--- config.mk ---
export PLATFORM = asap7
export DESIGN_NAME = seg_scan
export DESIGN_NICKNAME = d
export VERILOG_FILES = /design/src/rtl/seg_pkg.sv /design/src/rtl/seg_decode.sv /design/src/rtl/seg_scan.sv
export SDC_FILE = /design/constraint.sdc
export NUM_CORES = 1
export LEC_CHECK = 0
export BUFFER_PORTS_ARGS = -buffer_cell BUFx2_ASAP7_75t_R
export CAP_MARGIN = 0
export CORE_MARGIN = 1
export CORE_UTILIZATION = 34
export CORNER = TC
export CTS_CLUSTER_SIZE = 25
export DETAILED_ROUTE_END_ITERATION = 8
export GPL_ROUTABILITY_DRIVEN = 0
export PLACE_DENSITY = 0.53
export RECOVER_POWER = 50
export SLEW_MARGIN = 15
export SYNTH_ARGS = -nofsm -noshare
export SYNTH_HDL_FRONTEND = slang
export SYNTH_SLANG_ARGS = --single-unit
--- constraint.sdc ---
# times in ps, capacitances in fF
create_clock -name clk -period 590 [get_ports clk]
set_input_delay 59 -clock clk [delete_from_list [all_inputs] [get_ports clk]]
set_output_delay 59 -clock clk [all_outputs]
set_load 1 [all_outputs]
--- src/rtl/seg_pkg.sv ---
// Shared types and constants for the seven-segment scan driver.
// Segment patterns are active-low, ordered {g,f,e,d,c,b,a}.
package seg_pkg;

  localparam int NUM_DIGITS = 4;

  localparam logic [6:0] SEG_BLANK = 7'h7F;

  typedef enum logic [1:0] {
    ST_IDLE  = 2'd0,
    ST_GUARD = 2'd1,
    ST_DRIVE = 2'd2
  } state_t;

  // Entry n is the pattern for hex digit n; the concatenation lists F first.
  localparam logic [15:0][6:0] SEG_TABLE = {
    7'h0E, 7'h06, 7'h21, 7'h46, 7'h03, 7'h08, 7'h10, 7'h00,
    7'h78, 7'h02, 7'h12, 7'h19, 7'h30, 7'h24, 7'h79, 7'h40
  };

  // Bit i is set when digit i and every digit above it are zero.
  function automatic logic [NUM_DIGITS-1:0] lead_zero_mask(
    input logic [4*NUM_DIGITS-1:0] v
  );
    logic run;
    lead_zero_mask = '0;
    run = 1'b1;
    for (int i = NUM_DIGITS - 1; i >= 0; i--) begin
      run = run & (v[4*i +: 4] == 4'h0);
      lead_zero_mask[i] = run;
    end
  endfunction

endpackage

--- src/rtl/seg_decode.sv ---
// Hex nibble to active-low seven-segment pattern; pure table lookup.
// Combinational, no state.
module seg_decode
  import seg_pkg::*;
(
  input  logic [3:0] nibble,
  output logic [6:0] seg
);

  assign seg = SEG_TABLE[nibble];

endmodule

--- src/rtl/seg_scan.sv ---
// Four-digit multiplexed seven-segment scanner, stepped by synchronized segclk rising edges.
// Outputs are registered; loads are staged and only reach the display at a frame wrap.
module seg_scan
  import seg_pkg::*;
#(
  parameter int GUARD = 64,
  parameter bit LZS   = 1'b0
) (
  input  logic        clk,
  input  logic        clr,
  input  logic        segclk,
  input  logic [15:0] value,
  input  logic [3:0]  blank,
  input  logic [3:0]  dp_in,
  input  logic        load,
  output logic [3:0]  an,
  output logic [6:0]  seg,
  output logic        dp,
  output logic        frame
);

  localparam logic [7:0] GUARD_LOAD = 8'(GUARD - 1);

  logic [1:0]  sync_q;
  logic        edge_q;
  logic        step;

  state_t      state, state_nxt;
  logic [7:0]  cnt, cnt_nxt;
  logic [1:0]  idx, idx_nxt;
  logic        enter_guard;
  logic        drive_start;
  logic        wrap;

  logic [15:0] stg_val, disp_val;
  logic [3:0]  stg_blank, disp_blank;
  logic [3:0]  stg_dp, disp_dp;
  logic        pending;

  logic [3:0]  digit;
  logic [6:0]  seg_dec;
  logic [3:0]  lead_zero;
  logic        dark;

  // segclk is asynchronous: two flops, then a third for edge detection.
  always_ff @(posedge clk or negedge clr) begin
    if (!clr) begin
      sync_q <= 2'b00;
      edge_q <= 1'b0;
    end else begin
      sync_q <= {sync_q[0], segclk};
      edge_q <= sync_q[1];
    end
  end

  assign step = sync_q[1] & ~edge_q;

  always_comb begin
    state_nxt   = state;
    cnt_nxt     = cnt;
    idx_nxt     = idx;
    enter_guard = 1'b0;
    case (state)
      ST_IDLE, ST_DRIVE: begin
        if (step) begin
          state_nxt   = ST_GUARD;
          idx_nxt     = idx + 2'd1;
          cnt_nxt     = GUARD_LOAD;
          enter_guard = 1'b1;
        end
      end
      ST_GUARD: begin
        // Steps landing here are dropped on purpose, not queued.
        if (cnt == 8'd0) begin
          state_nxt = ST_DRIVE;
        end else begin
          cnt_nxt = cnt - 8'd1;
        end
      end
      default: state_nxt = ST_IDLE;
    endcase
  end

  assign drive_start = (state == ST_GUARD) && (cnt == 8'd0);
  assign wrap        = enter_guard && (idx_nxt == 2'd0);

  always_ff @(posedge clk or negedge clr) begin
    if (!clr) begin
      state <= ST_IDLE;
      cnt   <= 8'd0;
      idx   <= 2'd3;
    end else begin
      state <= state_nxt;
      cnt   <= cnt_nxt;
      idx   <= idx_nxt;
    end
  end

  always_ff @(posedge clk or negedge clr) begin
    if (!clr) begin
      stg_val    <= 16'h0;
      stg_blank  <= 4'h0;
      stg_dp     <= 4'h0;
      disp_val   <= 16'h0;
      disp_blank <= 4'h0;
      disp_dp    <= 4'h0;
      pending    <= 1'b0;
    end else begin
      if (load) begin
        stg_val   <= value;
        stg_blank <= blank;
        stg_dp    <= dp_in;
      end
      if (wrap) begin
        // A load coinciding with the wrap bypasses staging.
        if (load) begin
          disp_val   <= value;
          disp_blank <= blank;
          disp_dp    <= dp_in;
        end else if (pending) begin
          disp_val   <= stg_val;
          disp_blank <= stg_blank;
          disp_dp    <= stg_dp;
        end
        pending <= 1'b0;
      end else if (load) begin
        pending <= 1'b1;
      end
    end
  end

  assign digit     = disp_val[{idx, 2'b00} +: 4];
  assign lead_zero = lead_zero_mask(disp_val);
  assign dark      = disp_blank[idx] | (LZS & (idx != 2'd0) & lead_zero[idx]);

  seg_decode u_decode (
    .nibble (digit),
    .seg    (seg_dec)
  );

  always_ff @(posedge clk or negedge clr) begin
    if (!clr) begin
      an    <= 4'hF;
      seg   <= SEG_BLANK;
      dp    <= 1'b1;
      frame <= 1'b0;
    end else begin
      frame <= drive_start & (idx == 2'd0);
      if (drive_start) begin
        an  <= ~(4'b0001 << idx);
        seg <= dark ? SEG_BLANK : seg_dec;
        // Only the blank mask hides the point; leading-zero suppression keeps it.
        dp  <= disp_blank[idx] | ~disp_dp[idx];
      end else if (enter_guard) begin
        an  <= 4'hF;
        seg <= SEG_BLANK;
        dp  <= 1'b1;
      end
    end
  end

endmodule

==> results of run 1 <==
[area by class of cell]
class | count | area share (%)
flip-flops and latches | 77 | 45.6
multi-input cells | 221 | 34.6
tie cells | 77 | 5.26
repair buffers | 43 | 4.90
well taps | 92 | 4.19
inverters | 41 | 2.92
clock buffers | 12 | 2.14
clock inverters | 3 | 0.365
[flip-flops by register name, indices dropped and copies added (netlist names), 2 cells and up]
signal and count:
disp_val 16, stg_val 16, cnt 8, seg 7, an 4, disp_blank 4, disp_dp 4, stg_blank 4
stg_dp 4, idx 2, state 2, sync_q 2
[per-layer routing]
layer | GRT usage, % | wire [microns]
M5 | 1.99 | 31
M2 | 13.4 | 413
M7 | 0 | 0
M4 | 2.65 | 66
M6 | 0 | 0
M3 | 9.42 | 390
[cells by family (layout without fill, tap and decap cells)]
| kind of cell | after synthesis | in the layout | synth area share, % |
|---|---|---|---|
| AO/OA/AOI/OAI | 105 | 105 | 20.5 |
| XOR/XNOR | 3 | 3 | 0.873 |
| buffers and inverters | 60 | 99 | 6.82 |
| flip-flops | 77 | 77 | 52.9 |
| other | 1 | 77 | 0.0793 |
| AND/OR/NAND/NOR | 113 | 113 | 18.8 |
[critical path: cells and delay by family (launching register included)]
family           cells  cell delay [ps]
flip-flops           1              137
AND/OR/NAND/NOR      2               73
AO/OA/AOI/OAI        2              150
[layout by cell type (no fill, tap or decap), types with 11 or more instances in the layout]
cell         instances
AND2x2              11
OA21x2              36
TIEHIx1             77
BUFx2               44
OR3x1               11
INVx1               38
NOR2x1              30
NAND2x1             39
AO21x1              35
DFFASRHQNx1         77
[per-stage QoR]
stage               setup WS (ps)  cells  hold slack (ps)  area [sq um]
floorplan                     304    435             32.3          58.5
global placement              204    550             47.4          62.3
detailed placement            200    550             48.2          62.3
CTS                           199    566             8.80          64.0
global route                  174    566             6.50          64.0
finish                        196    566             11.5          64.0
[path summary, 6_finish.rpt]
path                            slack, ps      endpoint       from  cells past startpoint
worst min register to register         47     sync_q[1]  sync_q[0]                      1
max in group asynchronous             413    stg_val[6]        clr                      2
worst max register to register        196  disp_val[14]     idx[1]                      4
min in group asynchronous              28         frame        clr                      1
worst min-delay path                   11     sync_q[0]     segclk                      2
worst max-delay path                  196  disp_val[14]     idx[1]                      4
[timing repair]
item | in CTS | in global routing
hold endpoints to repair | 1 | 0
endpoints found under the setup margin | 0 | 0
hold buffers | 1 | 0
[where the power goes]
part | internal [mW] | switching [mW]
clock | 0.0439 | 0.0516
combinational | 0.127 | 0.115
sequential | 0.190 | 0.0388
==> flow_metrics.env, run 1 <==
export IMPL_status="finished clean"
export IMPL_syn_area_sq_um=55.1
export IMPL_synth_most_common_cell="DFFASRHQNx1"
export IMPL_cp_required_ps=635
export IMPL_multi_input_area_sq_um=22.1
export IMPL_synth_top_area_cell="DFFASRHQNx1"
export IMPL_critPathCaptureType="flop"
export IMPL_p_leak_nw=40.8
export IMPL_worst_setup_path_type="flop to flop"
export IMPL_critPathArrivalTime_ps=439
export IMPL_rows=46
export IMPL_relSlewSlack_pct=32.8
export IMPL_first_pass_iters=3
export IMPL_crit_fanout=48
export IMPL_vias_per_cell=5.85
export IMPL_grt_overflow=0
export IMPL_ff_latch_area_sq_um=29.2
export IMPL_timing_final_crit_share_pct=66.8
export IMPL_grt_usage_pct=5.52
export IMPL_drcViolationCount=0
export IMPL_hold_class="input pin to flop"
export IMPL_max_clock_freq_mhz=2540
export IMPL_fillers=808
export IMPL_hold_viol_final=0
export IMPL_async_flop_share_pct=100
export IMPL_cts_max_path_buffers=2
export IMPL_ant_nets=0
export IMPL_dr_total_vias=3310
export IMPL_h_tree_depth=3
export IMPL_wl_per_cell_microns=1.59
export IMPL_nNetsFinal=498
export IMPL_yosysWarningCount=1
export IMPL_grt_start_max_net_pins=49
export IMPL_n_antenna_cell=0
export IMPL_start_util_pct=35.0
export IMPL_maxCapViolCount=0
export IMPL_coreArea_sq_um=158
export IMPL_grt_pass1_vias=3183
export IMPL_grt_pass1_wl_microns=1520
export IMPL_drive_gt1_share_pct=28.5
export IMPL_power_per_cell_area_mw_per_mm2=8860
export IMPL_vdd_ir_drop_max_v=0.00276
export IMPL_cts_repair_resized=0
export IMPL_die_x_microns=14.7
export IMPL_path_clk_slew_ps=23
export IMPL_synthCells=359
export IMPL_areaGrowthSynthToFinish_pct=16.1
export IMPL_netlist_area_leader_share_pct=52.9
export IMPL_fin_skew_ps=4.44
export IMPL_synthTopCellsByCount="77 x DFFASRHQNx1, 39 x NAND2x1, 38 x INVx1, 36 x AO21x1, 36 x OA21x2"
export IMPL_port_buffers=40
export IMPL_io_pins=41
export IMPL_cts_tree="built"
export IMPL_ys_seq_elements=77
export IMPL_die_area_sq_um=217
export IMPL_cts_buffers=9
export IMPL_final_util_pct=40.6
export IMPL_finalMaxSlewViolations=0
export IMPL_worstMarginPinSlew_ps=215
export IMPL_rsz0062_at_grt="false"
export IMPL_cts_root_buf="BUFx4"
export IMPL_power_uw=567
export IMPL_fp_dieH_microns=14.7
export IMPL_ys_types=33
export IMPL_synth_main_ff_cell="DFFASRHQNx1"
export IMPL_drt_iter0_markers=80
export IMPL_crit_chain="NOR2x1, NAND2x1, AO21x2, OA21x2"
export IMPL_postCtsSetupBuffers=0
export IMPL_synth_seq_area_share_pct=52.9
export IMPL_setup_viol=0
export IMPL_synth_area_top_cells="DFFASRHQNx1 53%, OA21x2 6.7%, NAND2x1 6.2%, AO21x1 5.7%, NOR2x1 4.8%"
export IMPL_dp_hpwl_microns=640
export IMPL_worst_path_max_delay_cell="DFFASRHQNx1"
export IMPL_drt_total_wl_microns=901
export IMPL_worstSkewPairLatency_ps=63
export IMPL_avgSynthCellArea_sq_um=0.154
export IMPL_final_min_clock_period_ps=394
export IMPL_cpPeakStageDelay_ps=137
export IMPL_clock_sinks=77
export IMPL_setup_tns_final_ps=0
export IMPL_cp_start_kind="flop"
No activity file was read; power rests on OpenSTA's default activity.
==> run 2: changes to the inputs <==
==> constraint.sdc (replaced) <==
# times in ps, capacitances in fF
create_clock -name clk -period 400 [get_ports clk]
set_input_delay 40 -clock clk [delete_from_list [all_inputs] [get_ports clk]]
set_output_delay 40 -clock clk [all_outputs]
set_load 1 [all_outputs]
==> run 2 against run 1 <==
Against the previous run: die area unchanged; clock skew decreased by 0.17 ps; combinational power is 55% higher; routed wire length up 6.9%; clock-buffer cell count decreased by 2; final area grew 4.1%; via count grew 7.6%; clock power rose by 53%; total power grew 50%; sequential power is 44% higher; sequential cell count is the same; final cell count is 5.7% higher; critical endpoint is now seg[0]; highest routed layer unchanged.
==> flow_metrics.env, run 2 (synthesis results as in run 1) <==
export IMPL_wl_m4_microns=70
export IMPL_final_min_clock_period_ps=341
export IMPL_cp_required_ps=460
export IMPL_wl_m2_microns=437
export IMPL_first_pass_iters=3
export IMPL_maxCapViolCount=0
export IMPL_n_antenna_cell=0
export IMPL_clock_sinks=77
export IMPL_cts_repair_resized=0
export IMPL_grt_start_max_net_pins=46
export IMPL_h_tree_depth=3
export IMPL_postCtsSetupBuffers=0
export IMPL_vdd_ir_drop_max_v=0.00406
export IMPL_drive_gt1_share_pct=33.0
export IMPL_worst_path_most_repeated_cell="OA211x2"
export IMPL_cts_buffers=9
export IMPL_worst_path_max_delay_cell="DFFASRHQNx1"
export IMPL_hold_class="input pin to async pin"
export IMPL_io_pins=41
export IMPL_critPathCaptureType="flop"
export IMPL_timing_final_crit_share_pct=85.2
export IMPL_fp_dieH_microns=14.7
export IMPL_cpPeakStageDelay_ps=94
export IMPL_fin_skew_ps=4.27
export IMPL_worstMarginPinSlew_ps=212
export IMPL_cts_root_buf="BUFx4"
export IMPL_crit_family="compound AO/OA/AOI/OAI gates"
export IMPL_path_clk_slew_ps=26
export IMPL_worst_setup_path_type="flop to flop"
export IMPL_power_per_cell_area_mw_per_mm2=12800
export IMPL_port_buffers=40
export IMPL_grt_pass1_wl_microns=1620
export IMPL_layout_common_cells="77 x DFFASRHQNx1, 77 x TIEHIx1, 70 x BUFx2"
export IMPL_start_util_pct=35.0
export IMPL_p_leak_nw=43.6
export IMPL_holdWs_ps=2.91
export IMPL_holdBufCountCts=26
export IMPL_vias_per_cell=5.96
export IMPL_grt_usage_pct=5.85
export IMPL_grt_overflow=0
export IMPL_ant_nets=0
export IMPL_die_x_microns=14.7
export IMPL_rsz0062_at_grt="false"
export IMPL_reg_largest_list="disp_val: 16 flops, stg_val: 16 flops, cnt: 8 flops"
export IMPL_critPathArrivalTime_ps=401
export IMPL_wl_m3_microns=429
export IMPL_die_area_sq_um=217
export IMPL_setup_tns_final_ps=0
export IMPL_cts_max_path_buffers=2
export IMPL_worstSkewPairLatency_ps=65
export IMPL_dp_hpwl_microns=677
export IMPL_grt_pass1_vias=3348
export IMPL_relSlewSlack_pct=33.6
export IMPL_areaGrowthSynthToFinish_pct=20.9
export IMPL_crit_chain="INVx1, OA211x2, NOR2x1, XNOR2x2, OA211x2, OA21x2"
export IMPL_nNetsFinal=529
export IMPL_drt_iter0_markers=96
export IMPL_crit_fanout=11
export IMPL_crit_buf_inv=1
export IMPL_wl_per_cell_microns=1.61
export IMPL_hold_viol_final=0
export IMPL_setup_viol=0
export IMPL_coreArea_sq_um=158
export IMPL_rows=46
export IMPL_cts_tree="built"
export IMPL_finalMaxSlewViolations=0
export IMPL_drt_total_wl_microns=963
export IMPL_status="finished clean"
export IMPL_drcViolationCount=0
export IMPL_max_clock_freq_mhz=2930
export IMPL_dr_total_vias=3563
export IMPL_cp_start_kind="flop"
-- run 2: power breakdown --
| part | switching, mW | internal (mW) |
|---|---|---|
| sequential | 0.0494 | 0.280 |
| clock | 0.0875 | 0.0588 |
| combinational | 0.183 | 0.192 |
| total | 0.320 | 0.531 |
-- run 2: per-stage QoR --
stage / instances / worst slack [ps] / utilization, % / power [mW] / area [sq um]
after floorplan: 435 / 114 / - / 0.686 / 58.5
after global placement: 556 / 70.5 / 39.9 / 0.704 / 62.9
after detailed placement: 556 / 60.8 / 39.9 / 0.709 / 62.9
after CTS: 598 / 59.0 / 42.3 / 0.858 / 66.7
after global routing: 598 / 48.2 / 42.3 / 0.887 / 66.6
final: 598 / 59.0 / 42.3 / 0.851 / 66.6
-- run 2: cell type report --
class	count	area, sq um
clock inverters	6	0.744
fillers	803	91.0
tie cells	77	3.37
flip-flops and latches	77	29.2
multi-input cells	221	22.1
inverters	41	1.87
repair buffers	74	5.51
clock buffers	10	1.12
well taps	92	2.68
-- run 2: routing by layer --
layer | track usage, % | vias up | part of all wire (%)
M7 | 0 | - | 0
M6 | 0 | 0 | 0
M5 | 2.24 | 0 | 2.7
M4 | 2.02 | 28 | 7.3
M3 | 10.4 | 140 | 45
M2 | 14.4 | 2005 | 45
M1 | - | 1390 | -
-- run 2: path summary, 6_finish.rpt --
| check | start | depth (start not counted) | slack [ps] | to |
|---|---|---|---|---|
| min | clr | 1 | 3 | cnt[3] |
| max in group asynchronous | clr | 2 | 274 | state[0] |
| min reg2reg | sync_q[0] | 1 | 44 | sync_q[1] |
| min in group clk | segclk | 3 | 7 | sync_q[0] |
| max | idx[0] | 6 | 59 | seg[0] |
| max reg2reg | idx[0] | 6 | 59 | seg[0] |
==> run 3: changes to the inputs <==
==> constraint.sdc (replaced) <==
# times in ps, capacitances in fF
create_clock -name clk -period 420 [get_ports clk]
set_input_delay 42 -clock clk [delete_from_list [all_inputs] [get_ports clk]]
set_output_delay 42 -clock clk [all_outputs]
set_load 1 [all_outputs]
==> run 3 against run 2 <==
Against the previous run: the flow now finishes with violations (negative hold slack); combinational power decreased by 5.3%; first-iteration DRC count decreased by 3.1%; clock-buffer cell count increased by 4; non-clock buffer count decreased by 1; sequential share of layout area increased by 0.096 points; clock skew decreased by 0.64 ps; clock power about the same; routed wire length decreased by 3.3%; worst hold slack got worse by 5.8 ps; via count decreased by 2.1%; critical path type unchanged; critical endpoint unchanged; largest cell class unchanged.
==> flow_metrics.env, run 3 (synthesis results as in run 1) <==
export IMPL_cts_root_buf="BUFx4"
export IMPL_first_pass_iters=4
export IMPL_coreArea_sq_um=158
export IMPL_r2r_end="seg[0]"
export IMPL_status="finished, violations left"
export IMPL_vias_per_cell=5.84
export IMPL_wl_per_cell_microns=1.56
export IMPL_cts_max_path_buffers=2
export IMPL_grt_start_max_net_pins=46
export IMPL_reg2reg_setup_slack_ps=81
export IMPL_final_cell_area_sq_um=66.5
export IMPL_vdd_ir_drop_max_v=0.00370
export IMPL_p_leak_nw=43.7
export IMPL_grt_usage_pct=5.71
export IMPL_r2r_cells=6
export IMPL_cp_start_kind="flop"
export IMPL_setup_tns_final_ps=0
export IMPL_drt_total_wl_microns=931
export IMPL_die_area_sq_um=217
export IMPL_worstSkewPairLatency_ps=64
export IMPL_worst_path_max_delay_cell="DFFASRHQNx1"
export IMPL_crit_family="compound AO/OA/AOI/OAI gates"
export IMPL_drive_gt1_share_pct=32.9
export IMPL_h_tree_depth=3
export IMPL_cts_buffers=9
export IMPL_crit_chain="INVx1, OA211x2, NOR2x1, XNOR2x2, OA211x2, OA21x2"
export IMPL_timing_final_crit_share_pct=80.7
export IMPL_fin_skew_ps=3.63
export IMPL_crit_buf_inv=1
export IMPL_violations="negative hold slack"
export IMPL_cts_tree="built"
export IMPL_layout_common_cells="77 x DFFASRHQNx1, 77 x TIEHIx1, 71 x BUFx2"
export IMPL_worstMarginPinSlew_ps=211
export IMPL_maxCapViolCount=0
export IMPL_dp_hpwl_microns=669
export IMPL_max_clock_freq_mhz=2950
export IMPL_areaGrowthSynthToFinish_pct=20.6
export IMPL_io_pins=41
export IMPL_reg_largest_list="disp_val: 16 flops, stg_val: 16 flops, cnt: 8 flops"
export IMPL_holdWs_ps=-2.86
export IMPL_nNetsFinal=528
export IMPL_hold_class="input pin to async pin"
export IMPL_hold_viol_final=3
export IMPL_clock_sinks=77
export IMPL_rsz0062_at_grt="false"
export IMPL_cpPeakStageDelay_ps=94
export IMPL_critPathArrivalTime_ps=401
export IMPL_fillers=826
export IMPL_r2r_start="idx[0]"
export IMPL_fp_dieH_microns=14.7
export IMPL_rows=46
export IMPL_placed_cell_area_sq_um=62.8
export IMPL_setup_viol=0
export IMPL_finalMaxSlewViolations=0
export IMPL_final_min_clock_period_ps=339
export IMPL_power_per_cell_area_mw_per_mm2=12300
export IMPL_worst_setup_path_type="flop to flop"
export IMPL_drcViolationCount=0
export IMPL_critPathCaptureType="flop"
export IMPL_crit_fanout=11
export IMPL_grt_overflow=0
export IMPL_grt_pass1_vias=3311
export IMPL_port_buffers=40
export IMPL_worst_path_most_repeated_cell="OA211x2"
export IMPL_grt_pass1_wl_microns=1570
export IMPL_postCtsSetupBuffers=0
export IMPL_die_x_microns=14.7
export IMPL_drt_iter0_markers=93
export IMPL_path_clk_slew_ps=24
export IMPL_ant_nets=0
export IMPL_start_util_pct=35.0
export IMPL_cp_required_ps=482
export IMPL_dr_total_vias=3488
export IMPL_n_antenna_cell=0
export IMPL_relSlewSlack_pct=34.1
run 3: cell type report:
class	instances	area (sq um)	share of cell area (%)
clock buffers	14	1.62	2.43
inverters	41	1.87	2.81
clock inverters	2	0.175	0.263
tie cells	77	3.37	5.07
well taps	92	2.68	4.04
multi-input cells	221	22.1	33.3
repair buffers	73	5.44	8.18
flip-flops and latches	77	29.2	43.9
run 3: metal layers:
layer  wire length [microns]  part of all wire, %  vias up  track usage (%)
M7                         0                    0        -                0
M6                         0                    0        0                0
M5                        24                  2.6        0             1.99
M4                        58                  6.2       32             2.39
M3                       416                   45      100             10.0
M2                       431                   46     1968             13.9
M1                         -                    -     1388                -
run 3: timing repair:
item,in CTS,in global routing
resized for setup,0,0
endpoints found under the hold margin,25,0
hold buffers,26,0
run 3: metrics by stage:
step,setup slack [ps],utilization (%),hold slack [ps],power [mW],instances
6_report,81.2,42.2,-2.86,0.815,597
5_1_grt,69.5,42.2,5.14,0.851,597
4_1_cts,81.6,42.2,7.41,0.822,597
3_5_place_dp,82.1,39.9,47.4,0.673,555
3_3_place_gp,90.5,39.9,47.3,0.671,555
2_1_floorplan,134,-,15.3,0.653,435
run 3: report_power, final:
group	switching, mW	internal [mW]
Clock	0.0744	0.0713
Combinational	0.172	0.183
Sequential	0.0468	0.267
Total	0.293	0.522
run 3: worst max path at each step:
stage / start / slack [ps] / cells after the start / to
3_5_place_dp: idx[0] / 82 / 6 / seg[0]
4_1_cts: idx[0] / 82 / 6 / seg[0]
2_1_floorplan: idx[1] / 134 / 9 / seg[6]
5_1_grt: idx[0] / 70 / 6 / seg[0]
3_3_place_gp: idx[0] / 90 / 6 / seg[0]
6_report: idx[0] / 81 / 6 / seg[0]
